## src/rtl/gon_pkg.sv

```systemverilog
// gon_pkg: shared sizes, drain FSM states and the GLB write record for the GON opsum drain
package gon_pkg;
  localparam int XBUS_NUMS = 12;
  localparam int PE_NUMS   = 14;
  localparam int ID_LEN    = 5;
  localparam int ROW_LEN   = 4;
  localparam int VALUE_LEN = 32;
  localparam int ADDR_LEN  = 16;
  typedef enum logic [1:0] {IDLE, ISSUE, DRAIN, FIN} drain_state_t;
  typedef struct packed {
    logic [ADDR_LEN-1:0]  addr;
    logic [VALUE_LEN-1:0] data;
  } opsum_wr_t;
endpackage

```

## src/rtl/gon_drain_fifo.sv

```systemverilog
// gon_drain_fifo: 2-entry FIFO of GLB write records, async active-low reset
module gon_drain_fifo
  import gon_pkg::*;
(
  input  logic      clk,
  input  logic      rst,
  input  logic      push,
  input  logic      pop,
  input  opsum_wr_t din,
  output opsum_wr_t dout,
  output logic [1:0] count,
  output logic      full,
  output logic      empty
);
  opsum_wr_t mem [2];
  logic wr_ptr, rd_ptr, do_push, do_pop;
  assign full    = count == 2'd2;
  assign empty   = count == 2'd0;
  assign dout    = mem[rd_ptr];
  assign do_push = push && !full;
  assign do_pop  = pop && !empty;
  always_ff @(posedge clk or negedge rst)
    if (!rst) begin
      mem    <= '{default: '0};
      wr_ptr <= 1'b0;
      rd_ptr <= 1'b0;
      count  <= 2'd0;
    end else begin
      if (do_push) begin
        mem[wr_ptr] <= din;
        wr_ptr      <= !wr_ptr;
      end
      if (do_pop) rd_ptr <= !rd_ptr;
      count <= count + 2'(do_push) - 2'(do_pop);
    end
endmodule

```

## src/rtl/gon_opsum_drain.sv

```systemverilog
// gon_opsum_drain: walks the PE mapping row-major, pulls opsums over the GON and
// writes them to the GLB through a 2-entry FIFO
module gon_opsum_drain
  import gon_pkg::*;
(
  input  logic                 clk,
  input  logic                 rst,
  input  logic                 start,
  input  logic [ROW_LEN-1:0]   cfg_rows,
  input  logic [ID_LEN-1:0]    cfg_cols,
  input  logic [ADDR_LEN-1:0]  cfg_base_addr,
  input  logic [ADDR_LEN-1:0]  cfg_row_stride,
  output logic                 busy,
  output logic                 done,
  output logic                 gon_ready,
  output logic [ROW_LEN-1:0]   gon_row_tag,
  output logic [ID_LEN-1:0]    gon_col_tag,
  input  logic                 gon_enable,
  input  logic [VALUE_LEN-1:0] gon_value,
  output logic                 glb_wr_en,
  output logic [ADDR_LEN-1:0]  glb_wr_addr,
  output logic [VALUE_LEN-1:0] glb_wr_data,
  input  logic                 glb_wr_ready
);
  drain_state_t state;
  logic [ROW_LEN-1:0]  rows_q;
  logic [ID_LEN-1:0]   cols_q;
  logic [ADDR_LEN-1:0] stride_q, row_base, addr;
  logic [1:0] count;
  logic full, empty, xfer, last_col, last;
  opsum_wr_t head;
  assign gon_ready   = state == ISSUE && !full;
  assign xfer        = gon_ready && gon_enable;
  assign last_col    = gon_col_tag == cols_q - 1'b1;
  assign last        = last_col && gon_row_tag == rows_q - 1'b1;
  assign busy        = state != IDLE;
  assign done        = state == FIN;
  assign glb_wr_en   = !empty;
  assign glb_wr_addr = head.addr;
  assign glb_wr_data = head.data;
  gon_drain_fifo u_fifo (
    .clk   (clk),
    .rst   (rst),
    .push  (xfer),
    .pop   (glb_wr_ready),
    .din   ('{addr: addr, data: gon_value}),
    .dout  (head),
    .count (count),
    .full  (full),
    .empty (empty)
  );
  // addr tracks base + row*stride + col incrementally; row_base holds the row start
  always_ff @(posedge clk or negedge rst)
    if (!rst) begin
      state       <= IDLE;
      rows_q      <= '0;
      cols_q      <= '0;
      stride_q    <= '0;
      row_base    <= '0;
      addr        <= '0;
      gon_row_tag <= '0;
      gon_col_tag <= '0;
    end else begin
      case (state)
        IDLE: if (start) begin
          rows_q      <= cfg_rows;
          cols_q      <= cfg_cols;
          stride_q    <= cfg_row_stride;
          row_base    <= cfg_base_addr;
          addr        <= cfg_base_addr;
          gon_row_tag <= '0;
          gon_col_tag <= '0;
          state       <= (cfg_rows == '0 || cfg_cols == '0) ? FIN : ISSUE;
        end
        ISSUE: if (xfer) begin
          if (last) state <= DRAIN;
          else if (last_col) begin
            gon_col_tag <= '0;
            gon_row_tag <= gon_row_tag + 1'b1;
            row_base    <= row_base + stride_q;
            addr        <= row_base + stride_q;
          end else begin
            gon_col_tag <= gon_col_tag + 1'b1;
            addr        <= addr + 1'b1;
          end
        end
        DRAIN: if (empty) state <= FIN;
        FIN: state <= IDLE;
        default: state <= IDLE;
      endcase
    end
endmodule
```

## config.mk

```make
export PLATFORM = asap7
export DESIGN_NAME = gon_opsum_drain
export DESIGN_NICKNAME = d
export VERILOG_FILES = /design/src/rtl/gon_pkg.sv /design/src/rtl/gon_drain_fifo.sv /design/src/rtl/gon_opsum_drain.sv
export SDC_FILE = /design/constraint.sdc
export NUM_CORES = 1
export LEC_CHECK = 0
export ABC_AREA = 1
export BUFFER_PORTS_ARGS = -buffer_cell BUFx2_ASAP7_75t_R
export CAP_MARGIN = 30
export CORE_MARGIN = 1.2
export CORE_UTILIZATION = 35
export CORNER = WC
export DETAILED_ROUTE_END_ITERATION = 16
export PLACE_DENSITY_LB_ADDON = 0.2
export SETUP_SLACK_MARGIN = 15.0
export SYNTH_ARGS = -nofsm -noshare
export SYNTH_HDL_FRONTEND = slang
export SYNTH_SLANG_ARGS = --single-unit
```

## constraint.sdc

```tcl
# times in ps, capacitances in fF
create_clock -name clk -period 750 [get_ports clk]
set_input_delay 37.5 -clock clk [delete_from_list [all_inputs] [get_ports clk]]
set_output_delay 37.5 -clock clk [all_outputs]
set_load 3 [all_outputs]
```

# --- After elaboration in Yosys (flattened, before gate mapping) ---
# Index checks and enable logic that the tools add are counted.
word_totals:
  register_bits: 168
  wordCells: 92
op_classes:
  addsub: 8
  mux: 31
  eq_ne: 12
  n_reduce_logical: 21
  bitwise: 2
  n_lt_le_gt_ge: 3
op_table:
  columns: ["operator", "count"]
  rows:
  - ["48-bit two-way mux", 4]
  - ["16-bit two-way mux", 7]
  - ["96-bit bitwise mux", 1]
  - ["16-bit one-hot mux with 2 select lines", 2]
  - ["48-bit demux with 1-bit select", 1]
  - ["5-bit two-way mux", 4]
  - ["16-bit by 1-bit adder with 16-bit output, second input constant", 1]
  - ["16-bit adder", 1]
  - ["4-bit two-way mux", 4]
  - ["2-bit two-way mux", 5]
  - ["5-bit one-hot mux with 2 select lines", 1]
  - ["2-bit inequality test, second input constant", 4]
  - ["2-bit one-hot mux with 4 select lines", 1]
  - ["4-bit one-hot mux with 2 select lines", 1]
  - ["4-bit AND reduction", 2]
  - ["2-bit equality test, second input constant", 3]
  - ["1-bit logical AND", 6]
  - ["5-bit by 1-bit adder with 5-bit output, second input constant", 1]
  - ["5-bit equality test", 1]
  - ["5-bit logical NOT", 1]
  - ["5-bit AND reduction", 1]
  - ["5-bit by 1-bit subtractor with 5-bit output, second input constant", 1]
  - ["4-bit by 1-bit adder with 4-bit output, second input constant", 1]
  - ["4-bit equality test", 1]
  - ["other kinds (14)", 22]

# --- Longest topological paths before layout ---
# Gate-level depths: netlist of run 1.
logic_depth:
  word_depth: 7
  ltp_mapped: 13
  ltp_nobuf: 12

# --- Cells and area by module ---
# A second synthesis of run 1 with hierarchy kept.
unflattened:
  cells_unflattened: 1194
  area_unflattened_um2: 159.593
modules_own_cells:
  columns: ["mod", "instances", "cells_each", "seq_area_each_um2", "area_each_um2"]
  rows:
  - ["gon_opsum_drain", 1, 693, 25.777, 87.903]
  - ["gon_drain_fifo", 1, 501, 37.908, 71.690]

# --- Least setup slack after synthesis of run 1 ---
# Ideal clock, no wire load.
synth_timing:
  path_type: "register -> register"
  start: "register state[0]"
  end: "register gon_col_tag[0]"
  n_path_buf: 2
  path_slack_ps: 197.4
  path_stages_with_launch: 13
  arrival_ps: 518.3
  cell_sequence: "DFFASRHQNx1 > INVx2 > NAND2x2 > INVx2 > OA21x2 > BUFx6f > NAND2x2 > AND2x4 > INVx2 > OAI21x1 > NAND2x2 > BUFx3 > OA21x2"
synth_between:
  elab_chain_cells: 5
  word_cells_on_any_way: 10
  classes_between: "eq/ne (4); mux (1); reduce/logical (5)"
synth_lines:
  columns: ["element", "line_no", "text"]
  rows:
  - ["from (decl)", "gon_opsum_drain.sv:25", "drain_state_t state;"]
  - ["from (signal assigned)", "gon_opsum_drain.sv:73", "state <= (cfg_rows == '0 || cfg_cols == '0) ? FIN : ISSUE;"]
  - ["2-bit by 1-bit equality test with 1-bit output", "gon_opsum_drain.sv:32", "assign gon_ready = state == ISSUE && !full;"]
  - ["1-bit logical AND", "gon_opsum_drain.sv:32", null]
  - ["net gon_ready", "gon_opsum_drain.sv:15", "output logic gon_ready,"]
  - ["1-bit logical AND", "gon_opsum_drain.sv:33", "assign xfer = gon_ready && gon_enable;"]
  - ["2-bit by 1-bit inequality test with 1-bit output (no line)", null, null]
  - ["4-bit AND reduction (no line)", null, null]
  - ["to (signal assigned)", "gon_opsum_drain.sv:83", "gon_col_tag <= gon_col_tag + 1'b1;"]
  - ["to (decl)", "gon_opsum_drain.sv:17", "output logic [ID_LEN-1:0] gon_col_tag,"]
# The timed path passes the listed nets, and every way through them passes these cells.
# A chain may end at the register's enable or synchronous reset.

# --- Final worst setup path of run 1 ---
layout_timing:
  start: "register cols_q[1]"
  end: "register row_base[0]"
layout_between:
  elab_chain_cells: 5
  word_cells_on_any_way: 6
  classes_between: "add/sub (1); eq/ne (3); reduce/logical (2)"
layout_lines:
  columns: ["element", "line_no", "text"]
  rows:
  - ["from (decl)", "gon_opsum_drain.sv:27", "logic [ID_LEN-1:0] cols_q;"]
  - ["from (signal assigned)", "gon_opsum_drain.sv:67", "cols_q <= cfg_cols;"]
  - ["5-bit by 1-bit subtractor with 5-bit output (*)", "gon_opsum_drain.sv:34", "assign last_col = gon_col_tag == cols_q - 1'b1;"]
  - ["5-bit equality test (*)", "gon_opsum_drain.sv:34", null]
  - ["1-bit logical AND", "gon_opsum_drain.sv:35", "assign last = last_col && gon_row_tag == rows_q - 1'b1;"]
  - ["2-bit inequality test (no line)", null, null]
  - ["5-bit AND reduction (no line) (*)", null, null]
  - ["to (signal assigned)", "gon_opsum_drain.sv:69", "row_base <= cfg_base_addr;"]
  - ["to (signal assigned)", "gon_opsum_drain.sv:80", "row_base <= row_base + stride_q;"]
  - ["to (decl)", "gon_opsum_drain.sv:28", "logic [ADDR_LEN-1:0] stride_q, row_base, addr;"]
# Every way passes the cells marked *; elsewhere a longest branch is shown, timed or not.

==> results of run 1 <==
[state kept, by name, summed over array words and instances, names as in the netlist]
register	cells
u_fifo.count	2
cols_q	5
rows_q	4
u_fifo.wr_ptr	1
gon_row_tag	4
gon_col_tag	5
u_fifo.rd_ptr	1
addr	16
state	2
u_fifo.mem	96
stride_q	16
row_base	16
[metrics by stage]
stage,hold slack (ps),instance area (um^2),power (mW)
after detailed placement,74.0,174,1.48
after CTS,0.00365,198,1.73
final,-6.47,201,1.72
after global placement,73.8,174,1.47
after global routing,-11.6,201,1.80
after floorplan,9.25,163,1.33
[power by group]
part	internal, mW	switching [mW]	total (mW)
Combinational	0.485	0.565	1.05
Sequential	0.364	0.114	0.479
Clock	0.104	0.0862	0.190
[what timing repair did]
| item | 4_1_cts | 5_1_grt |
|---|---|---|
| hold buffers | 254 | 31 |
| setup endpoints to repair | 0 | 0 |
| endpoints found under the hold margin | 211 | 31 |
[layout make-up]
| cell class | count | area [um^2] |
|---|---|---|
| Tie cell | 168 | 7.35 |
| Timing Repair Buffer | 437 | 32.3 |
| Clock buffer | 23 | 4.51 |
| Tap cell | 154 | 4.49 |
| Fill cell | 2263 | 236 |
| Sequential cell | 168 | 63.7 |
| Multi-Input combinational cell | 811 | 83.0 |
| Inverter | 85 | 3.88 |
| Clock inverter | 9 | 1.37 |
[cells by family after synthesis]
| group | Yosys count | share of synthesized area, % |
|---|---|---|
| AND/OR/NAND/NOR | 419 | 24.8 |
| AO/OA/AOI/OAI | 332 | 22.5 |
| flip-flops | 168 | 41.0 |
| buffers and inverters | 144 | 5.51 |
| XOR/XNOR | 56 | 5.78 |
| adder cells (fa/ha/maj) | 4 | 0.385 |
| other | 1 | 0.0282 |
[per-layer routing]
layer | vias to the layer above | share of wire (%) | track usage [%]
M7 | - | 0 | 0
M6 | 0 | 0 | 0
M5 | 0 | 2.8 | 2.21
M4 | 86 | 7.0 | 2.50
M3 | 413 | 46 | 14.6
M2 | 6282 | 44 | 18.8
M1 | 4573 | - | -
[worst max-delay path, cell delays in order (launching register included)]
cell	delay, ps
DFFASRHQNx1	140
XOR2x2	74
NAND2x1	18
NAND2x1	24
OAI21x1	28
NOR2x2	48
AOI21x1	53
OAI21x1	105
BUFx2	93
OA21x2	48
[final timing paths]
kind,from,endpoint,slack (ps),cells after the start
max,cols_q[1]$_DFFE_PN0P_,row_base[0]$_DFFE_PN0P_,84,9
min,rst,u_fifo.mem[22]$_DFFE_PN0P_,-6,4
max reg2reg,cols_q[1]$_DFFE_PN0P_,row_base[0]$_DFFE_PN0P_,84,9
min reg2reg,gon_col_tag[3]$_DFFE_PN0P_,gon_col_tag[3]$_DFFE_PN0P_,99,1
max in group asynchronous,rst,rows_q[0]$_DFFE_PN0P_,661,4
min in group clk,gon_value[24],u_fifo.mem[72]$_DFFE_PN0P_,13,5
[cells in the final DEF (no fill, tap or decap), types with 2 or more instances in the layout]
cell          instances
BUFx5                 4
AND2x2               69
OAI21x1              60
NAND2x2               6
OR2x2                 2
OR3x1                 3
BUFx2               429
NAND3x1               9
BUFx10               19
INVx5                 2
AOI22x1               5
XNOR2x2              14
OA21x2               15
INVx2                 6
BUFx8                 5
INVx6                 2
AO21x1              136
INVx4                 2
INVx3                 3
INVx1                77
AOI211x1              5
MAJx2                 3
CKINVDCx6p67          2
TIEHIx1             168
NOR3x1                6
NAND2x1              90
NOR2x1              223
AND3x1                5
XOR2x2               42
OR4x1                 2
DFFASRHQNx1         168
AOI21x1             110
==> flow_summary.toml, run 1 <==
[cts]
clock_tree.buffer_depth = 2
numCtsBuffers = 17
cts_tree = "built"
numClockSinks = 168
clk_pin_slew_ps = 26
cts_root_buf = "BUFx4"
postCtsSetupBuffers = 0
worstSkewPairLatency_ps = 138
htree_levels = 4

[hold_path]
min_path_type = "input pin to async pin"

[global_route]
grt_max_degree = 86
first_global_vias = 10800
grt-ovfl-total = 0
grt_pass1_wl_mm = 5.48
grt_util_all_layers_pct = 7.74

[detailed_routing]
wl_m3_mm = 1.60
antenna_left = 0
drc = 0
dr.pass1.iters = 3
drt-m2-wl_mm = 1.52
wl_per_cell_um = 1.87
drt_iter0_drc = 157
totalWireLength_mm = 3.46
via_count = 11400
route.m4.wl_um = 242
via_per_inst = 6.12

[sta]
worst_pin_slew_ps = 273
slew_viol_final = 0
hold_ws_ps = -6.47
fin_ws_ps = 83.8
skew_ps = 11.1
max_freq_mhz = 1500
slew_headroom_pct = 14.7
post-route-min-period_ps = 666
setup_violations = 0
post-route-period-util_pct = 88.8
rsz0062_at_grt = "no"
timing_hold_violations_final = 3
final.setup.tns_ps = 0

[setup_path]
critPathLaunchType = "flip-flop"
required_ps = 850
crit_path_end_kind = "flip-flop"
critPathMaxFanout = 14
critPathKind = "flip-flop to flip-flop"
arrival_ps = 766

[synthesis]
synth_top_cell_by_area = "DFFASRHQNx1"
ys_async_sr_fraction_pct = 100
synthCells = 1124
synthFlopType = "DFFASRHQNx1"
yosys.cell_count.top_type = "NOR2x1"
synthTopCellsByArea = "DFFASRHQNx1 41%, NOR2x1 13%, AOI21x1 8.3%"
synth_top_area_share_pct = 41.0
syn_area_um2 = 155
yosysSeqAreaShare_pct = 41.0
synth_common_cells = "223 x NOR2x1, 168 x DFFASRHQNx1, 136 x AO21x1, 110 x AOI21x1, 90 x NAND2x1"
yosysUniqueCellTypes = 34
ys_ff_latch = 168
yosysWarningCount = 1
avgSynthCellArea_um2 = 0.138

[cells_and_area]
syn_to_final_growth_pct = 29.2
antenna_cells = 0
stdcell_count = 1855
fin_nets = 1767
post-route-util_pct = 45.9
drive_gt1_share_pct = 37.1

[power_and_ir_drop]
p_leak_nw = 1840
p_per_area_nw_per_um2 = 8570
ir_drop_v = 0.00364

[outcome]
status = "finished with violations"
violations = "negative hold slack"

[placed_design]
place_inst = 1538
hpwlAfterDp_mm = 2.40
place_ws_ps = 86.0
io_buffers = 138
routabilityCongestion = 0.549

[job]
cap_violations = 0

[die]
core_area_um2 = 437
die_h_um = 23.5
initial_core_util_pct = 35.6
fp-row-count = 77
fp.dieW_um = 23.5
io_pins = 139
dieArea_um2 = 551
(Power assumes the default switching activity.)
==> run 2: changes to the inputs <==
CTS_CLUSTER_SIZE = 24   (was default)
PLACE_DENSITY = 0.58   (was default)
PLACE_DENSITY_LB_ADDON = default   (was 0.2)
==> run 2 against run 1 <==
The run now ends clean. Sequential cell count unchanged. Clock skew down 2.9 ps. Combinational power barely moved. Routed wire length fell by 1.8%. Final area fell by 1.4%. Register-to-register slack about the same. Via count fell by 1.2%.
==> flow_summary.toml, run 2 (synthesis gave the netlist of run 1 again) <==
[sta]
worst_pin_slew_ps = 254
slew_viol_final = 0
rsz0062_at_grt = "no"
final.setup.tns_ps = 0
max_freq_mhz = 1500
post-route-period-util_pct = 88.9
skew_ps = 8.15
post-route-min-period_ps = 667
setup_violations = 0
timing_hold_violations_final = 0
slew_headroom_pct = 20.5

[cts]
cts_tree = "built"
numCtsBuffers = 17
clock_tree.buffer_depth = 2
cts_root_buf = "BUFx4"
htree_levels = 4
clk_pin_slew_ps = 26
numClockSinks = 168
worstSkewPairLatency_ps = 129

[die]
die_h_um = 23.5
core_area_um2 = 437
fp-row-count = 77
fp.dieW_um = 23.5
initial_core_util_pct = 35.6
dieArea_um2 = 551
io_pins = 139

[cells_and_area]
fin_nets = 1728
largest_reg_flops = 96
drive_gt1_share_pct = 35.6
antenna_cells = 0
layout.cells.most_common_list = "388 x BUFx2, 223 x NOR2x1, 168 x DFFASRHQNx1, 168 x TIEHIx1, 136 x AO21x1"
largest_register = "u_fifo.mem"
stdcell_area_um2 = 198
final_common_cell = "BUFx2"
syn_to_final_growth_pct = 27.4

[detailed_routing]
drt_iter0_drc = 217
dr.pass1.iters = 4
drc = 0
via_count = 11200
wl_per_cell_um = 1.87
antenna_left = 0
totalWireLength_mm = 3.40
via_per_inst = 6.18

[power_and_ir_drop]
ir_drop_v = 0.00296
p_per_area_nw_per_um2 = 8640
p_leak_nw = 1800

[setup_path]
crit_path_end_kind = "flip-flop"
critPathLaunchType = "flip-flop"
cpMaxStageDelayCell = "DFFASRHQNx1"
critPathMaxFanout = 14
arrival_ps = 762
path_buf_inv = 1
critPathKind = "flip-flop to flip-flop"
required_ps = 845
crit_path_cell_trace = "NAND3x2 > OAI21x1 > NAND2x1 > NAND2x1 > NOR2x2 > AOI21x1 > OAI21x1 > BUFx2 > OA21x2"
crit_family = "compound AO/OA/AOI/OAI gates"
cpPeakStageDelay_ps = 141

[global_route]
grt-ovfl-total = 0
first_global_vias = 10800
grt_pass1_wl_mm = 5.49
grt_max_degree = 73
grt_util_all_layers_pct = 7.62

[hold_path]
min_path_type = "input pin to flip-flop"

[placed_design]
post_dp_cell_area_um2 = 174
hpwlAfterDp_mm = 2.39
io_buffers = 138
routabilityCongestion = 0.558

[job]
cap_violations = 0

[outcome]
status = "finished, final reports clean"
[run 2: cell types whose count changed in the layout (fill, tap and decap cells not counted)]
cell          previous run  this run
BUFx10                  19        18
BUFx2                  429       388
BUFx3                    1         3
CKINVDCx5p33             0         1
INVx3                    3         2
INVx5                    2         3
INVx6                    2         1
[run 2: what timing repair did]
action,CTS,global route
hold buffers,243,2
hold endpoints to repair,193,2
setup endpoints to repair,0,0
setup buffers,0,0
[run 2: area by class of cell]
class | instances | area (um^2)
clock buffers | 22 | 4.30
inverters | 85 | 3.88
well taps | 154 | 4.49
tie cells | 168 | 7.35
flip-flops and latches | 168 | 63.7
multi-input cells | 811 | 83.0
clock inverters | 9 | 1.60
repair buffers | 398 | 29.5
fillers | 2287 | 239
[run 2: worst paths after layout]
check	endpoint	from	cells past startpoint	slack [ps]
min reg2reg	gon_col_tag[3]$_DFFE_PN0P_	gon_col_tag[3]$_DFFE_PN0P_	1	97
max in group asynchronous	rows_q[2]$_DFFE_PN0P_	rst	5	616
min	row_base[13]$_DFFE_PN0P_	cfg_base_addr[13]	6	8
min in group asynchronous	u_fifo.mem[79]$_DFFE_PN0P_	rst	5	29
max reg2reg	row_base[0]$_DFFE_PN0P_	cols_q[1]$_DFFE_PN0P_	9	83
max	row_base[0]$_DFFE_PN0P_	cols_q[1]$_DFFE_PN0P_	9	83
[run 2: per-stage QoR]
| stage | total power, mW | std cells | utilization (%) | setup slack, ps | hold slack [ps] |
|---|---|---|---|---|---|
| 3_3_place_gp | 1.47 | 1539 | 39.8 | 99.9 | 71.0 |
| 4_1_cts | 1.72 | 1813 | 45.3 | 81.6 | 0.0357 |
| 3_5_place_dp | 1.48 | 1539 | 39.8 | 87.6 | 68.3 |
| 6_report | 1.71 | 1815 | 45.3 | 83.5 | 7.56 |
| 2_1_floorplan | 1.33 | 1291 | - | 197 | 9.25 |
| 5_1_grt | 1.79 | 1815 | 45.3 | 51.1 | 0.272 |
[run 2: where the power goes]
group          internal [mW]  switching, mW
Combinational          0.481          0.565
Sequential             0.364          0.114
Clock                 0.0993         0.0854
[run 2: worst reg2reg max path, stage delays in order, from the launching register on]
cell         delay (ps)
DFFASRHQNx1         141
NAND3x2              65
OAI21x1              32
NAND2x1              24
NAND2x1              25
NOR2x2               46
AOI21x1              55
OAI21x1             104
BUFx2                93
OA21x2               49
[run 2: metal layers]
layer | GRT usage, % | routed length, um
M2 | 18.7 | 1480
M3 | 14.9 | 1610
M4 | 2.39 | 236
M5 | 1.36 | 67
M6 | 0 | 0
M7 | 0 | 0
==> run 3: changes to the inputs <==
RECOVER_POWER = 25   (was default)
==> run 3 against run 2 <==
The flow now finishes with violations (max-slew violations). Largest power group unchanged. Fmax is the same. Core utilization fell by 0.050 points. Total power hardly changed. Register-to-register slack about the same. Largest cell class unchanged. Highest routed layer unchanged. Sequential cell count unchanged. Sequential share of layout area barely moved. Non-clock buffer count unchanged.
==> flow_summary.toml, run 3 (synthesis gave the netlist of run 1 again) <==
[outcome]
status = "finished with violations"
violations = "max-slew violations"

[detailed_routing]
route.m4.wl_um = 236
antenna_left = 0
via_count = 11200
drt_iter0_drc = 217
wl_per_cell_um = 1.87
via_per_inst = 6.18
dr.pass1.iters = 4
drt-m2-wl_mm = 1.48
totalWireLength_mm = 3.40
wl_m3_mm = 1.61
drc = 0

[power_and_ir_drop]
power.share.switching_pct = 44.7
power_frac_clock_pct = 10.8
power_frac_seq_pct = 28.0
switching_power_mw = 0.764
power_frac_comb_pct = 61.2
p_per_area_nw_per_um2 = 8650
p_leak_nw = 1800
ir_drop_v = 0.00296
total_power_mw = 1.71
p_int_mw = 0.945

[cells_and_area]
final_common_cell = "BUFx2"
fin_nets = 1728
largest_register = "u_fifo.mem"
fillers = 2289
seqCellArea_um2 = 63.7
drive_gt1_share_pct = 35.6
syn_to_final_growth_pct = 27.2
antenna_cells = 0
largest_reg_flops = 96
layout.cells.most_common_list = "390 x BUFx2, 223 x NOR2x1, 168 x DFFASRHQNx1, 168 x TIEHIx1, 136 x AO21x1"
stdcell_count = 1815
stdcell_area_um2 = 198
multi_input_area_um2 = 83.0

[die]
core_area_um2 = 437
fp-row-count = 77
io_pins = 139
dieArea_um2 = 551
initial_core_util_pct = 35.6
die_h_um = 23.5
fp.dieW_um = 23.5

[setup_path]
critPathKind = "flip-flop to flip-flop"
crit_path_end_kind = "flip-flop"
arrival_ps = 762
required_ps = 845
crit_path_cell_trace = "NAND3x2 > OAI21x1 > NAND2x1 > NAND2x1 > NOR2x2 > AOI21x1 > OAI21x1 > BUFx2 > OA21x2"
crit_family = "compound AO/OA/AOI/OAI gates"
critPathMaxFanout = 14
cpMaxStageDelayCell = "DFFASRHQNx1"
critPathLaunchType = "flip-flop"
path_buf_inv = 1
cpPeakStageDelay_ps = 141

[sta]
setup_violations = 0
post-route-period-util_pct = 88.9
final.setup.tns_ps = 0
slew_viol_final = 144
worst_pin_slew_ps = 518
slew_headroom_pct = -61.8
rsz0062_at_grt = "no"
fin_ws_ps = 83.5
post-route-min-period_ps = 667
timing_hold_violations_final = 0
max_freq_mhz = 1500
skew_ps = 8.15

[placed_design]
place_inst = 1539
routabilityCongestion = 0.558
io_buffers = 138
hpwlAfterDp_mm = 2.39
place_ws_ps = 87.6
post_dp_cell_area_um2 = 174

[cts]
htree_levels = 4
numCtsBuffers = 17
worstSkewPairLatency_ps = 129
cts_tree = "built"
numClockSinks = 168
clk_pin_slew_ps = 26
ctsHoldBuffers = 243
cts_root_buf = "BUFx4"
postCtsSetupBuffers = 0
clock_tree.buffer_depth = 2

[global_route]
first_global_vias = 10800
grt_max_degree = 73
grt_util_all_layers_pct = 7.62
grt_pass1_wl_mm = 5.49
grt-ovfl-total = 0

[hold_path]
min_path_type = "input pin to flip-flop"

[job]
cap_violations = 0
==> run 3: cell types whose count changed in the layout (fill, tap and decap cells not counted) <==
cell,delta
BUFx2,+2
BUFx5,-1
BUFx8,-2
BUFx4,+1
==> run 3: path summary, 6_finish.rpt <==
path / end / cells past startpoint / startpoint / slack (ps)
setup reg to reg: row_base[0]$_DFFE_PN0P_ / 9 / cols_q[1]$_DFFE_PN0P_ / 83
setup / recovery: row_base[0]$_DFFE_PN0P_ / 9 / cols_q[1]$_DFFE_PN0P_ / 83
max in group asynchronous: rows_q[2]$_DFFE_PN0P_ / 5 / rst / 493
hold / removal: row_base[13]$_DFFE_PN0P_ / 6 / cfg_base_addr[13] / 8
min in group asynchronous: u_fifo.mem[3]$_DFFE_PN0P_ / 5 / rst / 45
hold reg to reg: gon_col_tag[3]$_DFFE_PN0P_ / 1 / gon_col_tag[3]$_DFFE_PN0P_ / 97
==> run 3: tightest hold or removal path, delay by kind of cell <==
family                 cells  cell delay (ps)
and+or+nand+nor            2               36
buffers and inverters      2               54
AOI/OAI and AO/OA          2               31
==> run 3: area by class of cell <==
class,instances,share of cell area [%]
clock buffers,22,2.18
repair buffers,398,14.8
clock inverters,9,0.811
flip-flops and latches,168,32.2
inverters,85,1.96
tie cells,168,3.72
well taps,154,2.27
multi-input cells,811,42.0
==> run 3: power by group through the flow <==
stage	Sequential, mW	Clock, mW	Combinational [mW]
after global placement	0.481	0	0.992
after global routing	0.488	0.195	1.11
after detailed placement	0.482	0	0.996
after floorplan	0.458	0	0.870
final	0.478	0.185	1.05
after CTS	0.479	0.188	1.06
==> run 3: per-stage QoR <==
stage                     hold slack [ps]  utilization, %
after floorplan                      9.25               -
after global placement               71.0            39.8
after detailed placement             68.3            39.8
after CTS                          0.0357            45.3
after global routing                0.272            45.3
final                                7.56            45.3
==> run 3: layer usage <==
layer  track usage (%)  up-vias  part of all wire [%]
M4                2.39       70                   6.9
M5                1.36        0                   2.0
M3                14.9      404                    47
M2                18.7     6248                    44
M6                   0        0                     0
M7                   0        -                     0
M1                   -     4493                     -
